This run uses the IHP SG13G2 PDK with a modified .lib file. The gates' delay, capacitance and power values were changed, so the results differ from those of the original IHP SG13G2. The other PDK files (.lef, .gds, wire RC) are unchanged.

File: src/rtl/mdu_seq_pkg.sv
// Shared definitions for the multiply/divide sequencer: op codes, FSM states, op decode helpers.
package mdu_seq_pkg;

    typedef enum logic [1:0] {
        OpMultu = 2'b00,
        OpMult  = 2'b01,
        OpDivu  = 2'b10,
        OpDiv   = 2'b11
    } op_e;

    typedef enum logic [2:0] {
        StIdle,
        StPrep,
        StRun,
        StFix,
        StDone
    } state_e;

    function automatic logic op_is_div(op_e op);
        return (op == OpDivu) || (op == OpDiv);
    endfunction

    function automatic logic op_is_signed(op_e op);
        return (op == OpMult) || (op == OpDiv);
    endfunction

endpackage

File: src/rtl/mdu_seq_addsub33.sv
// Add/subtract with carry out; the only arithmetic unit stepped during the iteration phase.
module mdu_seq_addsub33 #(
    parameter int unsigned W = 33
) (
    input  logic [W-1:0] i_a,
    input  logic [W-1:0] i_b,
    input  logic         i_sub,
    output logic [W-1:0] o_sum,
    output logic         o_cout
);

    logic [W-1:0] w_b;
    logic [W:0]   w_res;

    // a + b, or a + ~b + 1; carry out of a subtract means a >= b (unsigned)
    always_comb begin
        w_b   = i_sub ? ~i_b : i_b;
        w_res = {1'b0, i_a} + {1'b0, w_b} + {{W{1'b0}}, i_sub};
    end

    assign o_sum  = w_res[W-1:0];
    assign o_cout = w_res[W];

endmodule

File: src/rtl/mdu_seq.sv
// Multi-cycle HI/LO unit: shift-add multiply and restoring divide over WIDTH iterations,
// with sign fix-up, MTHI/MTLO writes, cancel and divide-by-zero reporting.
module mdu_seq
    import mdu_seq_pkg::*;
#(
    parameter int unsigned WIDTH = 32,
    parameter int unsigned CNT_W = 6
) (
    input  logic             clk,
    input  logic             clrn,
    input  logic             start,
    input  logic [1:0]       op,
    input  logic [WIDTH-1:0] a,
    input  logic [WIDTH-1:0] b,
    input  logic             cancel,
    input  logic             whi,
    input  logic             wlo,
    input  logic [WIDTH-1:0] wdata,
    output logic             busy,
    output logic             ready,
    output logic             dz,
    output logic [WIDTH-1:0] hi,
    output logic [WIDTH-1:0] lo
);

    localparam int unsigned AW = WIDTH + 1;
    localparam logic [WIDTH-1:0]   One  = WIDTH'(1);
    localparam logic [2*WIDTH-1:0] One2 = (2 * WIDTH)'(1);

    state_e           r_state;
    op_e              r_op;
    logic [WIDTH-1:0] r_opa;
    logic [WIDTH-1:0] r_opb;     // raw b, then |mcand| or |divisor| from PREP on
    logic [WIDTH-1:0] r_acc_hi;  // product high half / partial remainder
    logic [WIDTH-1:0] r_acc_lo;  // multiplier -> product low half / dividend -> quotient
    logic [CNT_W-1:0] r_cnt;
    logic             r_neg_lo;  // negate product (mul) or quotient (div) in FIX
    logic             r_neg_hi;  // negate remainder in FIX
    logic             r_dz_pend;
    logic             r_busy;
    logic             r_ready;
    logic             r_dz;
    logic [WIDTH-1:0] r_hi;
    logic [WIDTH-1:0] r_lo;

    logic             w_div;
    logic             w_sign_a;
    logic             w_sign_b;
    logic [WIDTH-1:0] w_abs_a;
    logic [WIDTH-1:0] w_abs_b;
    logic [AW-1:0]    w_as_a;
    logic [AW-1:0]    w_as_b;
    logic             w_as_sub;
    logic [AW-1:0]    w_as_sum;
    logic             w_as_cout;
    logic [2*WIDTH-1:0] w_prod_neg;
    logic [WIDTH-1:0] w_fix_hi;
    logic [WIDTH-1:0] w_fix_lo;

    // Operand magnitudes and signs for the signed ops
    always_comb begin
        w_div    = op_is_div(r_op);
        w_sign_a = op_is_signed(r_op) & r_opa[WIDTH-1];
        w_sign_b = op_is_signed(r_op) & r_opb[WIDTH-1];
        w_abs_a  = w_sign_a ? (~r_opa + One) : r_opa;
        w_abs_b  = w_sign_b ? (~r_opb + One) : r_opb;
    end

    // Steer the shared adder: trial subtract for divide, conditional add for multiply
    always_comb begin
        w_as_a   = '0;
        w_as_b   = '0;
        w_as_sub = 1'b0;
        if (w_div) begin
            w_as_a   = {r_acc_hi, r_acc_lo[WIDTH-1]};
            w_as_b   = {1'b0, r_opb};
            w_as_sub = 1'b1;
        end else begin
            w_as_a   = {1'b0, r_acc_hi};
            w_as_b   = r_acc_lo[0] ? {1'b0, r_opb} : '0;
            w_as_sub = 1'b0;
        end
    end

    mdu_seq_addsub33 #(
        .W (AW)
    ) u_addsub (
        .i_a    (w_as_a),
        .i_b    (w_as_b),
        .i_sub  (w_as_sub),
        .o_sum  (w_as_sum),
        .o_cout (w_as_cout)
    );

    // Sign fix-up of the raw magnitude result
    always_comb begin
        w_prod_neg = ~{r_acc_hi, r_acc_lo} + One2;
        w_fix_hi   = r_acc_hi;
        w_fix_lo   = r_acc_lo;
        if (w_div) begin
            if (r_neg_lo) w_fix_lo = ~r_acc_lo + One;
            if (r_neg_hi) w_fix_hi = ~r_acc_hi + One;
        end else if (r_neg_lo) begin
            {w_fix_hi, w_fix_lo} = w_prod_neg;
        end
    end

    // Sequencer FSM with datapath registers and registered outputs
    always_ff @(posedge clk or negedge clrn) begin
        if (!clrn) begin
            r_state   <= StIdle;
            r_op      <= OpMultu;
            r_opa     <= '0;
            r_opb     <= '0;
            r_acc_hi  <= '0;
            r_acc_lo  <= '0;
            r_cnt     <= '0;
            r_neg_lo  <= 1'b0;
            r_neg_hi  <= 1'b0;
            r_dz_pend <= 1'b0;
            r_busy    <= 1'b0;
            r_ready   <= 1'b0;
            r_dz      <= 1'b0;
            r_hi      <= '0;
            r_lo      <= '0;
        end else begin
            r_ready <= 1'b0;
            // MTHI/MTLO; a result written later in the same op overwrites these
            if (!r_busy) begin
                if (whi) r_hi <= wdata;
                if (wlo) r_lo <= wdata;
            end
            if (cancel) begin
                // Abort without touching hi/lo/dz; in IDLE this also drops start
                r_state <= StIdle;
                r_busy  <= 1'b0;
            end else begin
                unique case (r_state)
                    StIdle: begin
                        if (start) begin
                            r_opa     <= a;
                            r_opb     <= b;
                            r_op      <= op_e'(op);
                            r_dz      <= 1'b0;
                            r_dz_pend <= 1'b0;
                            r_busy    <= 1'b1;
                            r_state   <= StPrep;
                        end
                    end
                    StPrep: begin
                        r_cnt    <= '0;
                        r_acc_hi <= '0;
                        r_neg_lo <= w_sign_a ^ w_sign_b;
                        if (w_div) begin
                            r_acc_lo <= w_abs_a;
                            r_opb    <= w_abs_b;
                            r_neg_hi <= w_sign_a;
                            if (r_opb == '0) begin
                                // Zero divisor skips RUN; FIX passes this result through unchanged
                                r_dz_pend <= 1'b1;
                                r_acc_hi  <= r_opa;
                                r_acc_lo  <= '1;
                                r_neg_lo  <= 1'b0;
                                r_neg_hi  <= 1'b0;
                                r_state   <= StFix;
                            end else begin
                                r_state <= StRun;
                            end
                        end else begin
                            r_acc_lo <= w_abs_b;
                            r_opb    <= w_abs_a;
                            r_neg_hi <= 1'b0;
                            r_state  <= StRun;
                        end
                    end
                    StRun: begin
                        if (w_div) begin
                            r_acc_hi <= w_as_cout ? w_as_sum[WIDTH-1:0] : w_as_a[WIDTH-1:0];
                            r_acc_lo <= {r_acc_lo[WIDTH-2:0], w_as_cout};
                        end else begin
                            r_acc_hi <= w_as_sum[AW-1:1];
                            r_acc_lo <= {w_as_sum[0], r_acc_lo[WIDTH-1:1]};
                        end
                        r_cnt <= r_cnt + CNT_W'(1);
                        if (r_cnt == CNT_W'(WIDTH - 1)) r_state <= StFix;
                    end
                    StFix: begin
                        r_hi    <= w_fix_hi;
                        r_lo    <= w_fix_lo;
                        r_dz    <= r_dz_pend;
                        r_ready <= 1'b1;
                        r_busy  <= 1'b0;
                        r_state <= StDone;
                    end
                    StDone: begin
                        // start here is ignored; the next op begins from IDLE
                        r_state <= StIdle;
                    end
                    default: begin
                        r_busy  <= 1'b0;
                        r_state <= StIdle;
                    end
                endcase
            end
        end
    end

    assign busy  = r_busy;
    assign ready = r_ready;
    assign dz    = r_dz;
    assign hi    = r_hi;
    assign lo    = r_lo;

endmodule

File: config.mk
export PLATFORM = ihp-sg13g2
export DESIGN_NAME = mdu_seq
export DESIGN_NICKNAME = d
export VERILOG_FILES = /design/src/rtl/mdu_seq_pkg.sv /design/src/rtl/mdu_seq_addsub33.sv /design/src/rtl/mdu_seq.sv
export SDC_FILE = /design/constraint.sdc
export NUM_CORES = 1
export LEC_CHECK = 0
export BUFFER_PORTS_ARGS = -buffer_cell sg13g2_buf_4
export CAP_MARGIN = 30
export CORE_UTILIZATION = 39
export CTS_BUF_LIST = sg13g2_buf_4
export DETAILED_ROUTE_END_ITERATION = 8
export GPL_ROUTABILITY_DRIVEN = 1
export LIB_FILES = /design/modified/sg13g2_stdcell_typ_1p20V_25C.lib
export MAX_ROUTING_LAYER = Metal4
export SKIP_CTS_REPAIR_TIMING = 1
export SYNTH_ARGS = -nofsm -noshare
export SYNTH_HDL_FRONTEND = slang
export SYNTH_HIERARCHICAL = 1
export SYNTH_SLANG_ARGS = --single-unit
File: constraint.sdc
create_clock -name clk -period 6.73 [get_ports clk]
set_clock_uncertainty 0.2 [all_clocks]
set_input_delay 1.6825 -clock clk [delete_from_list [all_inputs] [get_ports clk]]
set_output_delay 1.6825 -clock clk [all_outputs]
set_load 0.01 [all_outputs]
File: ihp-sg13g2_excerpts/config.mk
# Excerpt of ihp-sg13g2/config.mk
# A value set with ?= is a default, which the design's own settings replace.
export DONT_USE_CELLS += \
sg13g2_lgcp_1 \
sg13g2_sighold \
sg13g2_slgcp_1 \
sg13g2_dfrbp_2
export MIN_ROUTING_LAYER    ?= Metal2
export MAX_ROUTING_LAYER    ?= Metal5
File: ihp-sg13g2_excerpts/tech.lef
# Excerpt of ihp-sg13g2/lef/sg13g2_tech.lef
LAYER Metal1
  TYPE ROUTING ;
  DIRECTION HORIZONTAL ;
  PITCH 0.42 ;
  WIDTH 0.16 ;
END Metal1
LAYER Metal2
  TYPE ROUTING ;
  DIRECTION VERTICAL ;
  PITCH 0.48 ;
  WIDTH 0.20 ;
END Metal2
LAYER Metal3
  TYPE ROUTING ;
  DIRECTION HORIZONTAL ;
  PITCH 0.42 ;
  WIDTH 0.20 ;
END Metal3
LAYER Metal4
  TYPE ROUTING ;
  DIRECTION VERTICAL ;
  PITCH 0.48 ;
  WIDTH 0.20 ;
END Metal4
LAYER Metal5
  TYPE ROUTING ;
  DIRECTION HORIZONTAL ;
  PITCH 0.42 ;
  WIDTH 0.20 ;
END Metal5
# Excerpt of ihp-sg13g2/lef/sg13g2_stdcell.lef
SITE CoreSite
  CLASS CORE ;
  SIZE 0.48 BY 3.78 ;
END CoreSite
File: ihp-sg13g2_excerpts/setRC.tcl
# Excerpt of ihp-sg13g2/setRC.tcl
# kohm/um and pF/um, for estimates until the routed wires are extracted.
set_layer_rc -layer Metal2 -resistance 2.53519E-03 -capacitance 1.69121E-04
set_layer_rc -layer Metal3 -resistance 1.54329E-03 -capacitance 1.82832E-04
set_layer_rc -layer Metal4 -resistance 6.31424E-04 -capacitance 1.66454E-04
set_layer_rc -layer Metal5 -resistance 6.84051E-04 -capacitance 8.57431E-05
set_wire_rc -signal -resistance 2.07259E-03 -capacitance 1.73072E-04
set_wire_rc -clock -resistance 2.48603E-03 -capacitance 1.44812E-04
File: ihp-sg13g2_excerpts/modified/cells.lib
/* modified .lib: these are not the original PDK's values */
/* Excerpt of the modified library that the flow read. Cells: for some kinds of gate, the type with
   the most total area after synthesis of run 1. It also covers part of the worst setup path after
   layout of run 1. Delay tables are given for some arcs of that path, cut to the rows and columns
   near its slews and loads. Of an arc's conditions, only those that set its delay on the path are
   kept. Further tables are examples, with their first few index points only. Everything else is
   left out. */
/* /design/modified/sg13g2_stdcell_typ_1p20V_25C.lib (modified) */
library (sg13g2_stdcell_typ_1p20V_25C) {
  delay_model : table_lookup;
  capacitive_load_unit (1,pf);
  leakage_power_unit : "1pW";
  time_unit : "1ns";
  voltage_unit : "1V";
  nom_voltage : 1.2;
  power_lut_template (POWER_7x7ds1) {
    variable_1 : input_transition_time;
    variable_2 : total_output_net_capacitance;
  }
  lu_table_template (TIMING_DELAY_7x7ds1) {
    variable_1 : input_net_transition;
    variable_2 : total_output_net_capacitance;
  }
  power_lut_template (passive_POWER_7x1ds1) {
    variable_1 : input_transition_time;
  }
  cell (sg13g2_a21oi_1) {
    area : 9.072;
    cell_leakage_power : 193.466;
    pin (Y) {
      direction : "output";
      function : "!((A1*A2)+B1)";
      max_capacitance : 0.3;
    }
    pin (A1) {
      direction : "input";
      capacitance : 0.0022303;
    }
    pin (A2) {
      direction : "input";
      capacitance : 0.00225662;
    }
    pin (B1) {
      direction : "input";
      capacitance : 0.00212993;
    }
  }
  cell (sg13g2_a221oi_1) {
    area : 14.5152;
    pin (Y) {
      direction : "output";
      function : "!((A1*A2)+(B1*B2)+C1)";
      max_capacitance : 0.3;
      timing () {
        related_pin : "A2";
        timing_sense : negative_unate;
        timing_type : combinational;
        when : "(A1 * !B1 * !B2 * !C1)";
        cell_fall (TIMING_DELAY_7x7ds1) {
          index_1 ("0.0966, 0.174");
          index_2 ("0.001, 0.0234, 0.039");
          values ( \
            "0.0769023, 0.167615, 0.224843", \
            "0.0975044, 0.196685, 0.25559" \
          );
        }
      }
    }
    pin (A1) {
      direction : "input";
      capacitance : 0.00219525;
    }
    pin (A2) {
      direction : "input";
      capacitance : 0.00222183;
    }
    pin (B1) {
      direction : "input";
      capacitance : 0.00216415;
    }
    pin (B2) {
      direction : "input";
      capacitance : 0.00223524;
    }
    pin (C1) {
      direction : "input";
      capacitance : 0.00211337;
    }
  }
  cell (sg13g2_and2_1) {
    area : 9.072;
    cell_leakage_power : 209.167;
    pin (X) {
      direction : "output";
      function : "(A*B)";
      max_capacitance : 0.3;
      timing () {
        related_pin : "B";
        timing_sense : positive_unate;
        timing_type : combinational;
        cell_rise (TIMING_DELAY_7x7ds1) {
          index_1 ("0.0966, 0.174");
          index_2 ("0.001, 0.0234, 0.039");
          values ( \
            "0.090586, 0.152558, 0.191403", \
            "0.109345, 0.172384, 0.21128" \
          );
        }
      }
    }
    pin (A) {
      direction : "input";
      capacitance : 0.00259341;
    }
    pin (B) {
      direction : "input";
      capacitance : 0.00258684;
    }
  }
  cell (sg13g2_buf_1) {
    area : 7.2576;
    cell_leakage_power : 105.904;
    pin (X) {
      direction : "output";
      function : "A";
      max_capacitance : 0.3;
      timing () {
        related_pin : "A";
        timing_sense : positive_unate;
        timing_type : combinational;
        cell_rise (TIMING_DELAY_7x7ds1) {
          index_1 ("0.0186, 0.0966, 0.174");
          index_2 ("0.0234, 0.039, 0.0648, 0.108");
          values ( \
            "0.0876394, 0.120757, 0.175422, 0.266736", \
            "0.113413, 0.146585, 0.201164, 0.292618", \
            "0.129792, 0.162901, 0.217572, 0.308904" \
          );
        }
      }
    }
    pin (A) {
      direction : "input";
      capacitance : 0.00196915;
    }
  }
  cell (sg13g2_dfrbpq_1) {
    area : 48.9888;
    cell_leakage_power : 648.355;
    pin (Q) {
      direction : "output";
      function : "IQ";
      max_capacitance : 0.3;
      timing () {
        related_pin : "CLK";
        timing_sense : non_unate;
        timing_type : rising_edge;
        cell_rise (TIMING_DELAY_7x7ds1) {
          index_1 ("0.0186, 0.0966");
          index_2 ("0.0234, 0.039");
          values ( \
            "0.175029, 0.209249", \
            "0.205165, 0.239476" \
          );
        }
      }
    }
    pin (CLK) {
      direction : "input";
      capacitance : 0.00243732;
      internal_power () {
        rise_power (passive_POWER_7x1ds1) {
          index_1 ("0.0186, 0.0966");
          values ( \
            "0.00684902, 0.00660951" \
          );
        }
      }
    }
    pin (D) {
      direction : "input";
      capacitance : 0.00124927;
    }
    pin (RESET_B) {
      direction : "input";
      capacitance : 0.00447626;
    }
    ff (IQ,IQN) {
      clear : "RESET_B'";
      clocked_on : "CLK";
      next_state : "D";
    }
  }
  cell (sg13g2_inv_1) {
    area : 5.4432;
    cell_leakage_power : 103.955;
    pin (Y) {
      direction : "output";
      function : "!(A)";
      max_capacitance : 0.3;
      timing () {
        related_pin : "A";
        timing_sense : negative_unate;
        timing_type : combinational;
        cell_rise (TIMING_DELAY_7x7ds1) {
          index_1 ("0.0186, 0.0966, 0.174");
          index_2 ("0.001, 0.0234, 0.039");
          values ( \
            "0.0119275, 0.0492402, 0.0743195", \
            "0.0231034, 0.0738798, 0.0999584", \
            "0.0286864, 0.0933974, 0.122517" \
          );
        }
      }
    }
    pin (A) {
      direction : "input";
      capacitance : 0.00266673;
    }
  }
  cell (sg13g2_mux2_1) {
    area : 18.144;
    cell_leakage_power : 389.216;
    pin (X) {
      direction : "output";
      function : "(!S*A0)+(S*A1)";
      max_capacitance : 0.3;
      timing () {
        related_pin : "S";
        timing_sense : negative_unate;
        timing_type : combinational;
        when : "(A0 * !A1)";
        cell_fall (TIMING_DELAY_7x7ds1) {
          index_1 ("0.0186, 0.0966, 0.174");
          index_2 ("0.001, 0.0234");
          values ( \
            "0.119202, 0.176028", \
            "0.147913, 0.204677", \
            "0.166209, 0.222872" \
          );
        }
      }
      internal_power () {
        related_pin : "S";
        rise_power (POWER_7x7ds1) {
          index_1 ("0.0186, 0.0966, 0.174");
          index_2 ("0.001, 0.0234, 0.039");
          values ( \
            "0.00571837, 0.00595814, 0.00597547", \
            "0.00566082, 0.00588844, 0.00592523", \
            "0.00564116, 0.00582418, 0.00586299" \
          );
        }
      }
    }
    pin (A0) {
      direction : "input";
      capacitance : 0.00250249;
    }
    pin (A1) {
      direction : "input";
      capacitance : 0.00259615;
    }
    pin (S) {
      direction : "input";
      capacitance : 0.00454528;
    }
  }
  cell (sg13g2_nand2_1) {
    area : 7.2576;
    cell_leakage_power : 66.6214;
    pin (Y) {
      direction : "output";
      function : "!(A*B)";
      max_capacitance : 0.3;
      timing () {
        related_pin : "A";
        timing_sense : negative_unate;
        timing_type : combinational;
        cell_rise (TIMING_DELAY_7x7ds1) {
          index_1 ("0.0186, 0.0966, 0.174");
          index_2 ("0.001, 0.0234");
          values ( \
            "0.0159026, 0.0608022", \
            "0.0305939, 0.0906591", \
            "0.0379255, 0.114316" \
          );
        }
      }
    }
    pin (A) {
      direction : "input";
      capacitance : 0.00256848;
    }
    pin (B) {
      direction : "input";
      capacitance : 0.00265053;
    }
  }
  cell (sg13g2_nor2_1) {
    area : 7.2576;
    cell_leakage_power : 108.63;
    pin (Y) {
      direction : "output";
      function : "!(A+B)";
      max_capacitance : 0.3;
    }
    pin (A) {
      direction : "input";
      capacitance : 0.00276702;
    }
    pin (B) {
      direction : "input";
      capacitance : 0.00265634;
    }
  }
  cell (sg13g2_nor3_1) {
    area : 9.072;
    pin (Y) {
      direction : "output";
      function : "!(A+B+C)";
      max_capacitance : 0.3;
      timing () {
        related_pin : "A";
        timing_sense : negative_unate;
        timing_type : combinational;
        cell_fall (TIMING_DELAY_7x7ds1) {
          index_1 ("0.0186, 0.0966");
          index_2 ("0.001, 0.0234, 0.039");
          values ( \
            "0.0166817, 0.0472198, 0.0673608", \
            "0.0354034, 0.0754038, 0.0968886" \
          );
        }
      }
    }
    pin (A) {
      direction : "input";
      capacitance : 0.00273999;
    }
    pin (B) {
      direction : "input";
      capacitance : 0.00275026;
    }
    pin (C) {
      direction : "input";
      capacitance : 0.00263787;
    }
  }
  cell (sg13g2_o21ai_1) {
    area : 9.072;
    cell_leakage_power : 158.3;
    pin (Y) {
      direction : "output";
      function : "!((A1+A2)*B1)";
      max_capacitance : 0.3;
      timing () {
        related_pin : "A2";
        timing_sense : negative_unate;
        timing_type : combinational;
        cell_fall (TIMING_DELAY_7x7ds1) {
          index_1 ("0.174, 0.3294");
          index_2 ("0.001, 0.0234");
          values ( \
            "0.0850566, 0.223347", \
            "0.102041, 0.275956" \
          );
        }
      }
      internal_power () {
        related_pin : "B1";
        rise_power (POWER_7x7ds1) {
          index_1 ("0.0186, 0.0966, 0.174");
          index_2 ("0.001, 0.0234, 0.039");
          values ( \
            "0.00124282, 0.0016197, 0.00161411", \
            "0.00113027, 0.00144649, 0.00147509", \
            "0.00123908, 0.00134034, 0.0014404" \
          );
        }
      }
    }
    pin (A1) {
      direction : "input";
      capacitance : 0.00300068;
    }
    pin (A2) {
      direction : "input";
      capacitance : 0.00297313;
    }
    pin (B1) {
      direction : "input";
      capacitance : 0.00285657;
    }
  }
  cell (sg13g2_or2_1) {
    area : 9.072;
    pin (X) {
      direction : "output";
      function : "(A+B)";
      max_capacitance : 0.3;
      timing () {
        related_pin : "B";
        timing_sense : positive_unate;
        timing_type : combinational;
        cell_fall (TIMING_DELAY_7x7ds1) {
          index_1 ("0.0186, 0.0966, 0.174");
          index_2 ("0.001, 0.0234");
          values ( \
            "0.0602114, 0.105556", \
            "0.0825839, 0.128535", \
            "0.0984515, 0.145463" \
          );
        }
      }
    }
    pin (A) {
      direction : "input";
      capacitance : 0.00274031;
    }
    pin (B) {
      direction : "input";
      capacitance : 0.0025498;
    }
  }
  cell (sg13g2_or4_1) {
    area : 14.5152;
    cell_leakage_power : 104.252;
    pin (X) {
      direction : "output";
      function : "(A+B+C+D)";
      max_capacitance : 0.3;
    }
    pin (A) {
      direction : "input";
      capacitance : 0.00287251;
    }
    pin (B) {
      direction : "input";
      capacitance : 0.00277184;
    }
    pin (C) {
      direction : "input";
      capacitance : 0.00273547;
    }
    pin (D) {
      direction : "input";
      capacitance : 0.00264434;
    }
  }
  cell (sg13g2_tielo) {
    area : 7.2576;
    cell_leakage_power : 71.153;
    pin (L_LO) {
      direction : "output";
      function : "0";
    }
  }
  cell (sg13g2_xnor2_1) {
    area : 14.5152;
    cell_leakage_power : 319.418;
    pin (Y) {
      direction : "output";
      function : "!(A^B)";
      max_capacitance : 0.3;
      timing () {
        related_pin : "B";
        timing_sense : positive_unate;
        timing_type : combinational;
        when : "A";
        cell_fall (TIMING_DELAY_7x7ds1) {
          index_1 ("0.0186, 0.0966, 0.174");
          index_2 ("0.001, 0.0234, 0.039");
          values ( \
            "0.0474803, 0.107705, 0.149696", \
            "0.0686123, 0.13043, 0.172566", \
            "0.0823337, 0.144915, 0.187036" \
          );
        }
      }
    }
    pin (A) {
      direction : "input";
      capacitance : 0.0053407;
    }
    pin (B) {
      direction : "input";
      capacitance : 0.00483389;
    }
  }
}
The following results are with the modified .lib, not the original.
## Cells and area after synthesis of run 1, for the excerpt's cell types

Cells by type:

| cell type | number | total area (um^2) |
|---|---|---|
| dfrbpq_1 | 209 | 10238.7 |
| o21ai_1 | 309 | 2803.2 |
| mux2_1 | 150 | 2721.6 |
| a21oi_1 | 231 | 2095.6 |
| buf_1 | 259 | 1879.7 |
| xnor2_1 | 129 | 1872.5 |
| nand2_1 | 229 | 1662.0 |
| nor2_1 | 186 | 1349.9 |
| a221oi_1 | 50 | 725.8 |
| nor3_1 | 69 | 626.0 |
| inv_1 | 85 | 462.7 |
| and2_1 | 46 | 417.3 |
| or4_1 | 27 | 391.9 |
| or2_1 | 35 | 317.5 |
| tielo | 1 | 7.3 |
| other types (19) | 730 | 8273.9 |
| all cells | 2745 | 35845.6 |

## Worst setup path after layout of run 1, arc by arc

Loads are pin plus wire capacitance. Wire resistance can move a delay away from a plain table lookup.

- Kind: register -> register
- Launch clock arrival: 0.3081 ns

Arc by arc:

| cell type | arc | edge in and out | wire delay to the input (ns) | slew at the input (ns) | load (pF) | cell delay (ns) | output arrival (ns) |
|---|---|---|---|---|---|---|---|
| dfrbpq_1 | CLK->Q | rise->rise | 0.0000 | 0.0330 | 0.0359 | 0.2076 | 0.5157 |
| buf_1 | A->X | rise->rise | 0.0007 | 0.1190 | 0.0344 | 0.1413 | 0.6577 |
| buf_1 | A->X | rise->rise | 0.0004 | 0.1109 | 0.0430 | 0.1576 | 0.8157 |
| buf_1 | A->X | rise->rise | 0.0009 | 0.1370 | 0.0367 | 0.1499 | 0.9665 |
| mux2_1 | S->X | rise->fall | 0.0002 | 0.1179 | 0.0234 | 0.2094 | 1.1762 |
| xnor2_1 | B->Y | fall->fall | 0.0003 | 0.0786 | 0.0140 | 0.0993 | 1.2758 |
| or2_1 | B->X | fall->fall | 0.0002 | 0.0717 | 0.0058 | 0.0853 | 1.3613 |
| o21ai_1 | A2->Y | fall->rise | 0.0000 | 0.0251 | 0.0106 | 0.1456 | 1.5070 |
| a221oi_1 | A2->Y | rise->fall | 0.0001 | 0.1558 | 0.0097 | 0.1302 | 1.6373 |
| o21ai_1 | A1->Y | fall->rise | 0.0001 | 0.1457 | 0.0156 | 0.2433 | 1.8807 |
| o21ai_1 | A2->Y | rise->fall | 0.0003 | 0.2126 | 0.0182 | 0.2018 | 2.0827 |
| a21o_1 | A2->X | fall->fall | 0.0004 | 0.1560 | 0.0102 | 0.1527 | 2.2359 |
| a22oi_1 | A1->Y | fall->rise | 0.0001 | 0.0421 | 0.0039 | 0.0693 | 2.3052 |
| nor3_1 | A->Y | rise->fall | 0.0000 | 0.0643 | 0.0145 | 0.0494 | 2.3546 |
| a221oi_1 | B2->Y | fall->rise | 0.0001 | 0.0383 | 0.0046 | 0.1276 | 2.4824 |
| and2_1 | B->X | rise->rise | 0.0000 | 0.1090 | 0.0162 | 0.1358 | 2.6182 |
| buf_1 | A->X | rise->rise | 0.0001 | 0.0687 | 0.0247 | 0.1065 | 2.7248 |
| buf_1 | A->X | rise->rise | 0.0007 | 0.0812 | 0.0298 | 0.1216 | 2.8470 |
| buf_1 | A->X | rise->rise | 0.0003 | 0.0967 | 0.0267 | 0.1202 | 2.9675 |
| a21oi_1 | A1->Y | rise->fall | 0.0004 | 0.0874 | 0.0034 | 0.0666 | 3.0345 |
| a21oi_1 | A2->Y | fall->rise | 0.0000 | 0.0447 | 0.0031 | 0.0667 | 3.1012 |
| a22oi_1 | B1->Y | rise->fall | 0.0000 | 0.0466 | 0.0041 | 0.0541 | 3.1553 |
| o21ai_1 | A2->Y | fall->rise | 0.0000 | 0.0680 | 0.0028 | 0.1022 | 3.2575 |

- Arrival time: 3.2575 ns
- Data required time: 6.7316 ns
- Slack: 3.4741 ns

The following results are with the modified .lib, not the original.
==> results of run 1 <==
## Yosys cell counts
cell      number
or4_1         27
buf_4         26
nor4_1        51
buf_2         97
nor3_2         3
buf_16         2
a21oi_1      231
nor2b_1       84
inv_1         85
and2_1        46
mux2_1       150
dfrbpq_1     209
xor2_1        70
tielo          1
nand2b_1      57
nor4_2         6
nand3_1       71
or2_1         35
o21ai_1      309
nand2_2        1
nand2_1      229
and3_1        31
and4_1         9
nor2_1       186
a22oi_1       89
nor3_1        69
xnor2_1      129
nand4_1       26
nand3b_1      10
buf_8         10
buf_1        259
a221oi_1      50
a21o_1        58
or3_1         29
## registers in the layout, indices dropped and copies added (netlist names)
| register | cells |
|---|---|
| dz | 1 |
| r_dz_pend | 1 |
| busy | 1 |
| r_neg_lo | 1 |
| hi | 32 |
| r_acc_lo | 32 |
| r_opa | 32 |
| r_opb | 32 |
| r_neg_hi | 1 |
| r_acc_hi | 32 |
| r_cnt | 6 |
| r_state | 3 |
| ready | 1 |
| r_op | 2 |
| lo | 32 |
## power by group
part / switching (µW) / internal, µW / total (µW)
registers: 342 / 1310 / 1650
logic: 1720 / 778 / 2500
clock network: 333 / 197 / 534
total: 2400 / 2280 / 4680
## through the flow
stage          cell area, µm²  total power, µW  utilization (%)
5_1_grt                 37900             5040             41.9
3_5_place_dp            36800             4070             40.7
4_1_cts                 37900             4610             41.9
2_1_floorplan           35900             3230                -
3_3_place_gp            36800             4000             40.7
6_report                37900             4680             41.9
## cells by family (layout without fill, tap and decap cells)
logic type                count (synthesis)  in the layout  share of synthesized area (%)
and+or+nand+nor                         970            970                           24.4
AOI/OAI and AO/OA                       737            737                           20.4
buffers and inverters                   479            613                           11.0
DFF                                     209            209                           28.6
xor gates and xnor gates                199            199                           8.06
muxes                                   150            150                           7.59
other                                     1              3                         0.0202
## metal layers
metal / global-route usage (%) / share of wire, % / up-vias / wire [µm]
Metal5: - / 0 / - / 0
Metal4: 0.732 / 6.4 / 0 / 6300
Metal3: 19.5 / 49 / 905 / 48800
Metal2: 24.3 / 44 / 9634 / 44100
Metal1: - / - / 9807 / -
## tightest hold or removal path: cells and delay by family (launching register included)
kind | cells | cell delay (ps)
flip-flops | 1 | 140
AO/OA/AOI/OAI | 1 | 40
buffers and inverters | 1 | 20
## area by class of cell
type	count	area [µm²]
Multi-Input combinational cell	2056	21700
Tie cell	3	21.8
Clock buffer	57	827
Inverter	85	463
Clock inverter	29	183
Sequential cell	209	10200
Timing Repair Buffer	442	4440
Fill cell	5721	52600
## how the worst max path moves through the flow
stage                        endpoint  cells past startpoint
final                     r_acc_hi[5]                     22
after global routing      r_acc_hi[5]                     22
after CTS                 r_acc_hi[5]                     22
after detailed placement  r_acc_hi[5]                     22
after global placement      r_opa[12]                      8
after floorplan             r_opa[31]                      7
==> reports/qor.txt, run 1 <==
Rows = 79
Share of the synthesized area in the top cell type = 28.6%
GPL Wtd Cong = 0.682
Hold Crit Endpoint = r_dz_pend
DR vias/cell = 7.06
Area growth from synthesis to layout = 5.59%
RSZ-0062 raised after global routing = false
Io pins = 171
Vias in the first global route = 19,900
Well Taps = 0
Type of the worst setup path = reg -> reg
Hold path cells = 2
Warnings from Yosys = 4
Root Buffer = buf_4
DRC marker count from the first detailed-route iteration = 1,632
Status = finished clean
Most common cell after layout, fill and taps aside = o21ai_1
CP arrival = 3260 ps
Skew-Pair Late Insertion Delay = 320 ps
Final worst setup slack = 3470 ps
Critical Path Source Type = flop
Tmin final = 3260 ps
Grt total ovfl = 0
CP Launch Point = r_op[1]
Synth area leaders = dfrbpq_1 29%, o21ai_1 7.8%, mux2_1 7.6%
Power per Cell Area = 124 nW/µm²
DP Wirelength = 82.0 mm
Hold Startpoint = r_dz_pend
Worst-path maximum fanout = 8
Global Route Usage Sum = 15.2%
Initial antenna violation count = 0
CTS Buf Count = 51
Detailed Route WL = 99.1 mm
Inst Count DP = 2,795
Clock sinks = 209
DRT Pass-1 Iters = 7
Largest net degree at the start of global routing = 9
Reg2reg path depth = 22
Worst R2R End = r_acc_hi[5]
Maximum vdd drop = 2.40 mV
Max Root-Sink Buffers = 3
Worst Setup End Kind = flop
Slew @ Worst Pin = 456 ps
Crit path cell chain = buf_1, buf_1, buf_1, mux2_1, xnor2_1, or2_1, o21ai_1, a221oi_1, o21ai_1, o21ai_1, a21o_1, a22oi_1, nor3_1, a221oi_1, and2_1, buf_1, buf_1, buf_1, a21oi_1, a21oi_1, a22oi_1, o21ai_1
Slew margin rel. = 81.8%
Finished Layout Cells = 2,881
Antenna-violating nets left = 0
Synth unique cells = 34
DIE WIDTH = 338 µm
Max Cap Viol = 0
WP buf/inv = 6
First-pass GRT wire length = 147 mm
Synthesized instance count = 2,745
Clock slew at reported path FFs = 30 ps
Share of post-route cells with drive strength above 1 = 8.64%
R2R setup slack = 3470 ps
Most frequent cells in the layout = 309 x o21ai_1, 272 x buf_1, 231 x a21oi_1
Max-slew violations = 0
Worst EP required = 6730 ps
CTS tree = built
Synth Register Bits = 209
Worst Hold Margin = 28.4 ps
IO buf count = 170
H-tree depth = 3
CP peak stage delay = 240 ps
Fin nets = 2,952
Syn avg cell area = 13.1 µm²
Endpoints failing setup = 0
Routed WL per cell = 34.4 µm
Die H = 338 µm
Largest area contributor in the netlist = dfrbpq_1
# DRC = 0
Reg2reg start = r_op[1]
Core ar. = 90,400 µm²
Total number of vias = 20,300
Setup TNS = 0 ps
Most used cell, CP = buf_1
Post-Syn Area = 35,800 µm²
Hold Crit Class = reg -> reg
Die area = 114,000 µm²
Initial Utilization = 39.6%
Max-fanout violation count = 0
Antenna diodes = 0
Max Freq = 307 MHz
Register area share after synthesis = 28.6%
Static Leak = 4.27 µW
DP Worst Slack = 3530 ps
Slowest CP cell = o21ai_1
Final hold vios = 0
Family with the most delay on the worst path = compound AO/OA/AOI/OAI gates
Period utilization = 48.4%
Note: power is estimated with default switching activity, not from simulation.
==> run 2: changes to the inputs <==
Clock period 6.73 ns to 2.66 ns, I/O delays scaled along.
The following results are with the modified .lib, not the original.
==> run 2 against run 1 <==
Net effect: non-clock buffer count increased by 101; power rose to 2.6 times the previous value; sequential power increased by 150%; clock-buffer cell count is the same; register-to-register slack worse by 3300 ps; worst hold slack better by 6.2 ps; clock power increased to 2.6 times the previous value; global-route usage rose by 0.12 points; cell area increased by 2.4%; critical path depth is 2 higher.
==> reports/qor.txt, run 2 (same netlist as run 1, synthesis figures left out) <==
Status = finished clean (unchanged)
Routed WL per cell = 33.7 µm (was 34.4 µm)
Area growth from synthesis to layout = 8.08% (was 5.59%)
H-tree depth = 3 (unchanged)
GPL Wtd Cong = 0.694 (was 0.682)
Max-fanout violation count = 0 (unchanged)
Clk pwr share = 11.5% (was 11.4%)
Total number of vias = 20,800 (was 20,300)
Die H = 338 µm (unchanged)
First-pass GRT wire length = 148 mm (was 147 mm)
Global Route Usage Sum = 15.3% (was 15.2%)
Detailed Route WL = 101 mm (was 99.1 mm)
Worst Hold Margin = 34.5 ps (was 28.4 ps)
Core ar. = 90,400 µm² (unchanged)
Max Root-Sink Buffers = 3 (unchanged)
Wire length on Metal4 = 6.92 mm (was 6.30 mm)
Period utilization = 94.9% (was 48.4%)
Io pins = 171 (unchanged)
Worst Setup End Kind = flop (unchanged)
Slew @ Worst Pin = 467 ps (was 456 ps)
Switching Fraction = 51.3% (was 51.2%)
Comb power frac = 54.6% (was 53.4%)
Max Freq = 396 MHz (was 307 MHz)
Share of post-route cells with drive strength above 1 = 9.92% (was 8.64%)
Final worst setup slack = 135 ps (was 3470 ps)
DP Wirelength = 83.0 mm (was 82.0 mm)
Worst EP required = 2690 ps (was 6730 ps)
# DRC = 0 (unchanged)
Initial antenna violation count = 0 (unchanged)
Grt total ovfl = 0 (unchanged)
Metal3 WL = 49.1 mm (was 48.8 mm)
DRC marker count from the first detailed-route iteration = 1,711 (was 1,632)
Psw = 6220 µW (was 2400 µW)
Clock slew at reported path FFs = 40 ps (was 30 ps)
Most frequent cells in the layout = 337 x buf_1, 309 x o21ai_1, 237 x buf_4 (was 309 x o21ai_1, 272 x buf_1, 231 x a21oi_1)
Fin nets = 3,055 (was 2,952)
Vias in the first global route = 20,200 (was 19,900)
RSZ-0062 raised after global routing = true (was false)
Setup TNS = 0 ps (unchanged)
Final hold vios = 0 (unchanged)
DP Worst Slack = -34.1 ps (was 3530 ps)
CTS Buf Count = 53 (was 51)
Max Cap Viol = 0 (unchanged)
Int Pwr = 5900 µW (was 2280 µW)
Tmin final = 2520 ps (was 3260 ps)
DIE WIDTH = 338 µm (unchanged)
Antenna diodes = 0 (unchanged)
DRT Pass-1 Iters = 5 (was 7)
Rows = 79 (unchanged)
Largest net degree at the start of global routing = 9 (unchanged)
Skew-Pair Late Insertion Delay = 320 ps (about the same)
DR vias/cell = 6.98 (was 7.06)
Maximum vdd drop = 9.01 mV (was 2.40 mV)
Power per Cell Area = 313 nW/µm² (was 124 nW/µm²)
Worst-path maximum fanout = 6 (was 8)
Slew margin rel. = 81.4% (was 81.8%)
Type of the worst setup path = reg -> reg (unchanged)
Inst Count DP = 2,872 (was 2,795)
Well Taps = 0 (unchanged)
Max-slew violations = 0 (unchanged)
Die area = 114,000 µm² (unchanged)
CP arrival = 2550 ps (was 3260 ps)
Clock sinks = 209 (unchanged)
Overall Power = 12,100 µW (was 4680 µW)
CTS tree = built (unchanged)
DRT Metal2 WL = 44.4 mm (was 44.1 mm)
Most common cell after layout, fill and taps aside = buf_1 (was o21ai_1)
Static Leak = 4.19 µW (was 4.27 µW)
Finished Layout Cells = 2,984 (was 2,881)
Critical Path Source Type = flop (unchanged)
Antenna-violating nets left = 0 (unchanged)
Endpoints failing setup = 0 (unchanged)
Hold Crit Class = reg -> reg (unchanged)
Initial Utilization = 39.6% (unchanged)
Sequential share of power = 33.9% (was 35.2%)
IO buf count = 170 (unchanged)
Root Buffer = buf_4 (unchanged)
==> run 2: changes by cell type in the layout (fill, tap and decap cells not counted), moves of 6 or more <==
cell    previous run  this run
buf_1            272       337
buf_2              0        26
buf_4            227       237
mux2_1           150       144
mux2_2             0         6
==> run 2: worst paths after layout <==
kind / cells after the start / slack (ps) / startpoint / to
min reg2reg: 2 / 30 / r_dz_pend / r_dz_pend
max in group asynchronous: 5 / 1320 / clrn / r_state[2]
min: 2 / 30 / r_dz_pend / r_dz_pend
max reg2reg: 24 / 140 / r_op[1] / r_acc_hi[1]
max: 24 / 140 / r_op[1] / r_acc_hi[1]
min in group asynchronous: 2 / 450 / clrn / r_acc_lo[6]
==> run 2: area by class of cell <==
cell class | instances | area (µm²)
Sequential cell | 209 | 10200
Fill cell | 5726 | 51700
Multi-Input combinational cell | 2056 | 21700
Inverter | 85 | 463
Clock buffer | 57 | 827
Tie cell | 3 | 21.8
Timing Repair Buffer | 543 | 5290
Clock inverter | 31 | 196
==> run 2: metrics by stage <==
step                      cell area, µm²  util [%]
after floorplan                    35900         -
after global placement             37400      41.4
after detailed placement           37400      41.4
after CTS                          38500      42.5
after global routing               38700      42.8
final                              38700      42.8
==> run 2: critical path: stages (launching register included) <==
cell      delay [ps]
dfrbpq_2         150
buf_2             70
buf_4             80
mux2_2           170
xnor2_1           80
buf_2             60
nor4_1            90
a22oi_1           70
or3_1            110
o21ai_1          110
buf_2             90
o21ai_1           80
buf_2             80
a21o_1           110
a22oi_1           90
nor3_2            40
a221oi_1         120
and2_2           120
buf_4             80
buf_1             90
nor2_1            30
a21oi_1           70
a21oi_1           70
a22oi_1          100
o21ai_1           80
==> run 2: per-layer routing <==
metal | part of all wire (%) | track usage, % | up-vias
Metal1 | - | - | 10000
Metal2 | 44 | 24.6 | 9831
Metal5 | 0 | - | -
Metal3 | 49 | 19.5 | 975
Metal4 | 6.9 | 0.836 | 0
==> run 2: power by group through the flow <==
stage | clock [µW] | sequential (µW) | combinational [µW]
2_1_floorplan | 0 | 3490 | 4670
3_3_place_gp | 0 | 4090 | 6170
3_5_place_dp | 0 | 4110 | 6340
4_1_cts | 1350 | 4090 | 6380
5_1_grt | 1510 | 4200 | 7340
6_report | 1390 | 4110 | 6620
==> run 3: changes to the inputs <==
Settings changed: RECOVER_POWER from default to 100.
The following results are with the modified .lib, not the original.
==> run 3 against run 2 <==
Net effect: register-to-register slack got worse by 20 ps; non-clock buffer count did not move; first-iteration DRC count fell by 1.5%; critical path type unchanged.
==> reports/qor.txt, run 3 (same netlist as run 1, synthesis figures left out) <==
Reg2reg path depth = 24 (unchanged)
Core ar. = 90,400 µm² (unchanged)
Share of post-route cells with drive strength above 1 = 7.47% (was 9.92%)
Io pins = 171 (unchanged)
Area growth from synthesis to layout = 6.80% (was 8.08%)
CTS tree = built (unchanged)
Slew margin rel. = 81.9% (was 81.4%)
Metal3 WL = 49.1 mm (about the same)
Power per Cell Area = 314 nW/µm² (was 313 nW/µm²)
Worst-path maximum fanout = 6 (unchanged)
Antenna-violating nets left = 0 (unchanged)
DP Wirelength = 83.0 mm (unchanged)
Wire length on Metal4 = 7.28 mm (was 6.92 mm)
Status = finished clean (unchanged)
Static Leak = 4.21 µW (was 4.19 µW)
Endpoints failing setup = 0 (unchanged)
Max Freq = 393 MHz (was 396 MHz)
Final hold vios = 0 (unchanged)
DRT Metal2 WL = 44.1 mm (was 44.4 mm)
Max Cap Viol = 0 (unchanged)
Detailed Route WL = 100 mm (was 101 mm)
R2R setup slack = 120 ps (was 140 ps)
Worst EP required = 2680 ps (was 2690 ps)
GPL Wtd Cong = 0.694 (unchanged)
Worst R2R End = r_acc_hi[1] (unchanged)
IO buf count = 170 (unchanged)
Largest net degree at the start of global routing = 9 (unchanged)
Family with the most delay on the worst path = compound AO/OA/AOI/OAI gates (unchanged)
Total number of vias = 20,900 (was 20,800)
Hold Crit Class = reg -> reg (unchanged)
Hold Crit Endpoint = r_dz_pend (unchanged)
Max-slew violations = 0 (unchanged)
Crit path cell chain = buf_2, buf_1, o21ai_1, nand2b_1, a21oi_1, a221oi_1, buf_2, a221oi_1, o21ai_1, buf_2, o21ai_1, buf_2, a21o_1, a22oi_1, nor3_2, a221oi_1, and2_2, buf_4, buf_1, nor2_1, a21oi_1, a21oi_1, a22oi_1, o21ai_1 (was buf_2, buf_4, mux2_2, xnor2_1, buf_2, nor4_1, a22oi_1, or3_1, o21ai_1, buf_2, o21ai_1, buf_2, a21o_1, a22oi_1, nor3_2, a221oi_1, and2_2, buf_4, buf_1, nor2_1, a21oi_1, a21oi_1, a22oi_1, o21ai_1)
Hold Startpoint = r_dz_pend (unchanged)
Initial antenna violation count = 0 (unchanged)
RSZ-0062 raised after global routing = true (unchanged)
DP Worst Slack = -34.1 ps (unchanged)
# DRC = 0 (unchanged)
Global Route Usage Sum = 15.3% (unchanged)
Reg2reg start = r_op[1] (unchanged)
Tmin final = 2540 ps (was 2520 ps)
Slowest CP cell = o21ai_1 (was mux2_2)
Initial Utilization = 39.6% (unchanged)
Max Root-Sink Buffers = 3 (unchanged)
Vias in the first global route = 20,200 (unchanged)
Post-layout util = 42.3% (was 42.8%)
Type of the worst setup path = reg -> reg (unchanged)
DR vias/cell = 7.00 (was 6.98)
Period utilization = 95.6% (was 94.9%)
DRT Pass-1 Iters = 7 (was 5)
Most frequent cells in the layout = 398 x buf_1, 309 x o21ai_1, 230 x a21oi_1 (was 337 x buf_1, 309 x o21ai_1, 237 x buf_4)
Die area = 114,000 µm² (unchanged)
Slew @ Worst Pin = 453 ps (was 467 ps)
DIE WIDTH = 338 µm (unchanged)
Clock slew at reported path FFs = 40 ps (about the same)
Root Buffer = buf_4 (unchanged)
Grt total ovfl = 0 (unchanged)
CTS Buf Count = 53 (unchanged)
Skew-Pair Late Insertion Delay = 320 ps (about the same)
Well Taps = 0 (unchanged)
Max-fanout violation count = 0 (unchanged)
Critical Path Source Type = flop (unchanged)
Rows = 79 (unchanged)
WP buf/inv = 7 (unchanged)
First-pass GRT wire length = 148 mm (unchanged)
Hold path cells = 2 (unchanged)
Routed WL per cell = 33.7 µm (about the same)
Fin nets = 3,055 (unchanged)
Worst Hold Margin = 34.2 ps (was 34.5 ps)
Die H = 338 µm (unchanged)
H-tree depth = 3 (unchanged)
CP peak stage delay = 180 ps (was 170 ps)
Worst Setup End Kind = flop (unchanged)
DRC marker count from the first detailed-route iteration = 1,686 (was 1,711)
CP arrival = 2570 ps (was 2550 ps)
Final worst setup slack = 118 ps (was 135 ps)
Antenna diodes = 0 (unchanged)
Maximum vdd drop = 9.01 mV (about the same)
Most common cell after layout, fill and taps aside = buf_1 (unchanged)
Clock sinks = 209 (unchanged)
run 3: cell count changes in the layout (fill, tap and decap cells not counted):
cell,change
nor4_1,+2
buf_2,-1
nor4_2,-2
buf_1,+61
dlygate4sd2_1,+10
buf_4,-70
run 3: final cells by class:
cell class              count  area [µm²]
fillers                  5773       52200
repair buffers            543        4860
clock inverters            31         196
multi-input cells        2056       21700
tie cells                   3        21.8
clock buffers              57         827
inverters                  85         463
flip-flops and latches    209       10200
run 3: worst max path at each step:
stage / startpoint / endpoint / cells past startpoint
global placement: r_op[1] / r_acc_hi[1] / 22
global route: r_op[1] / r_acc_hi[29] / 23
finish: r_op[1] / r_acc_hi[1] / 24
CTS: r_op[1] / r_acc_hi[20] / 22
floorplan: r_op[1] / r_acc_hi[25] / 25
detailed placement: r_op[1] / r_acc_hi[1] / 21
run 3: power breakdown:
| part | switching (µW) | total, µW | internal (µW) |
|---|---|---|---|
| combinational | 4530 | 6550 | 2020 |
| sequential | 785 | 4090 | 3310 |
| clock | 878 | 1380 | 501 |
run 3: metal layers:
| layer | up-vias | GRT usage [%] | share of wire [%] |
|---|---|---|---|
| Metal1 | 10000 | - | - |
| Metal2 | 9848 | 24.6 | 44 |
| Metal3 | 1014 | 19.5 | 49 |
| Metal4 | 0 | 0.836 | 7.3 |
| Metal5 | - | - | 0 |
run 3: stage by stage:
stage               total power (µW)  setup TNS (ps)  std cells  cell area (µm²)
floorplan                       8170               0       2747            35900
global placement               10300               0       2872            37400
detailed placement             10500            -121       2872            37400
CTS                            11800            -413       2960            38500
global route                   13000           -54.3       2984            38300
finish                         12000               0       2984            38300
run 3: worst min-delay path: stages, from the launching register on:
cell	delay [ps]
dfrbpq_1	140
inv_1	20
a21oi_1	50
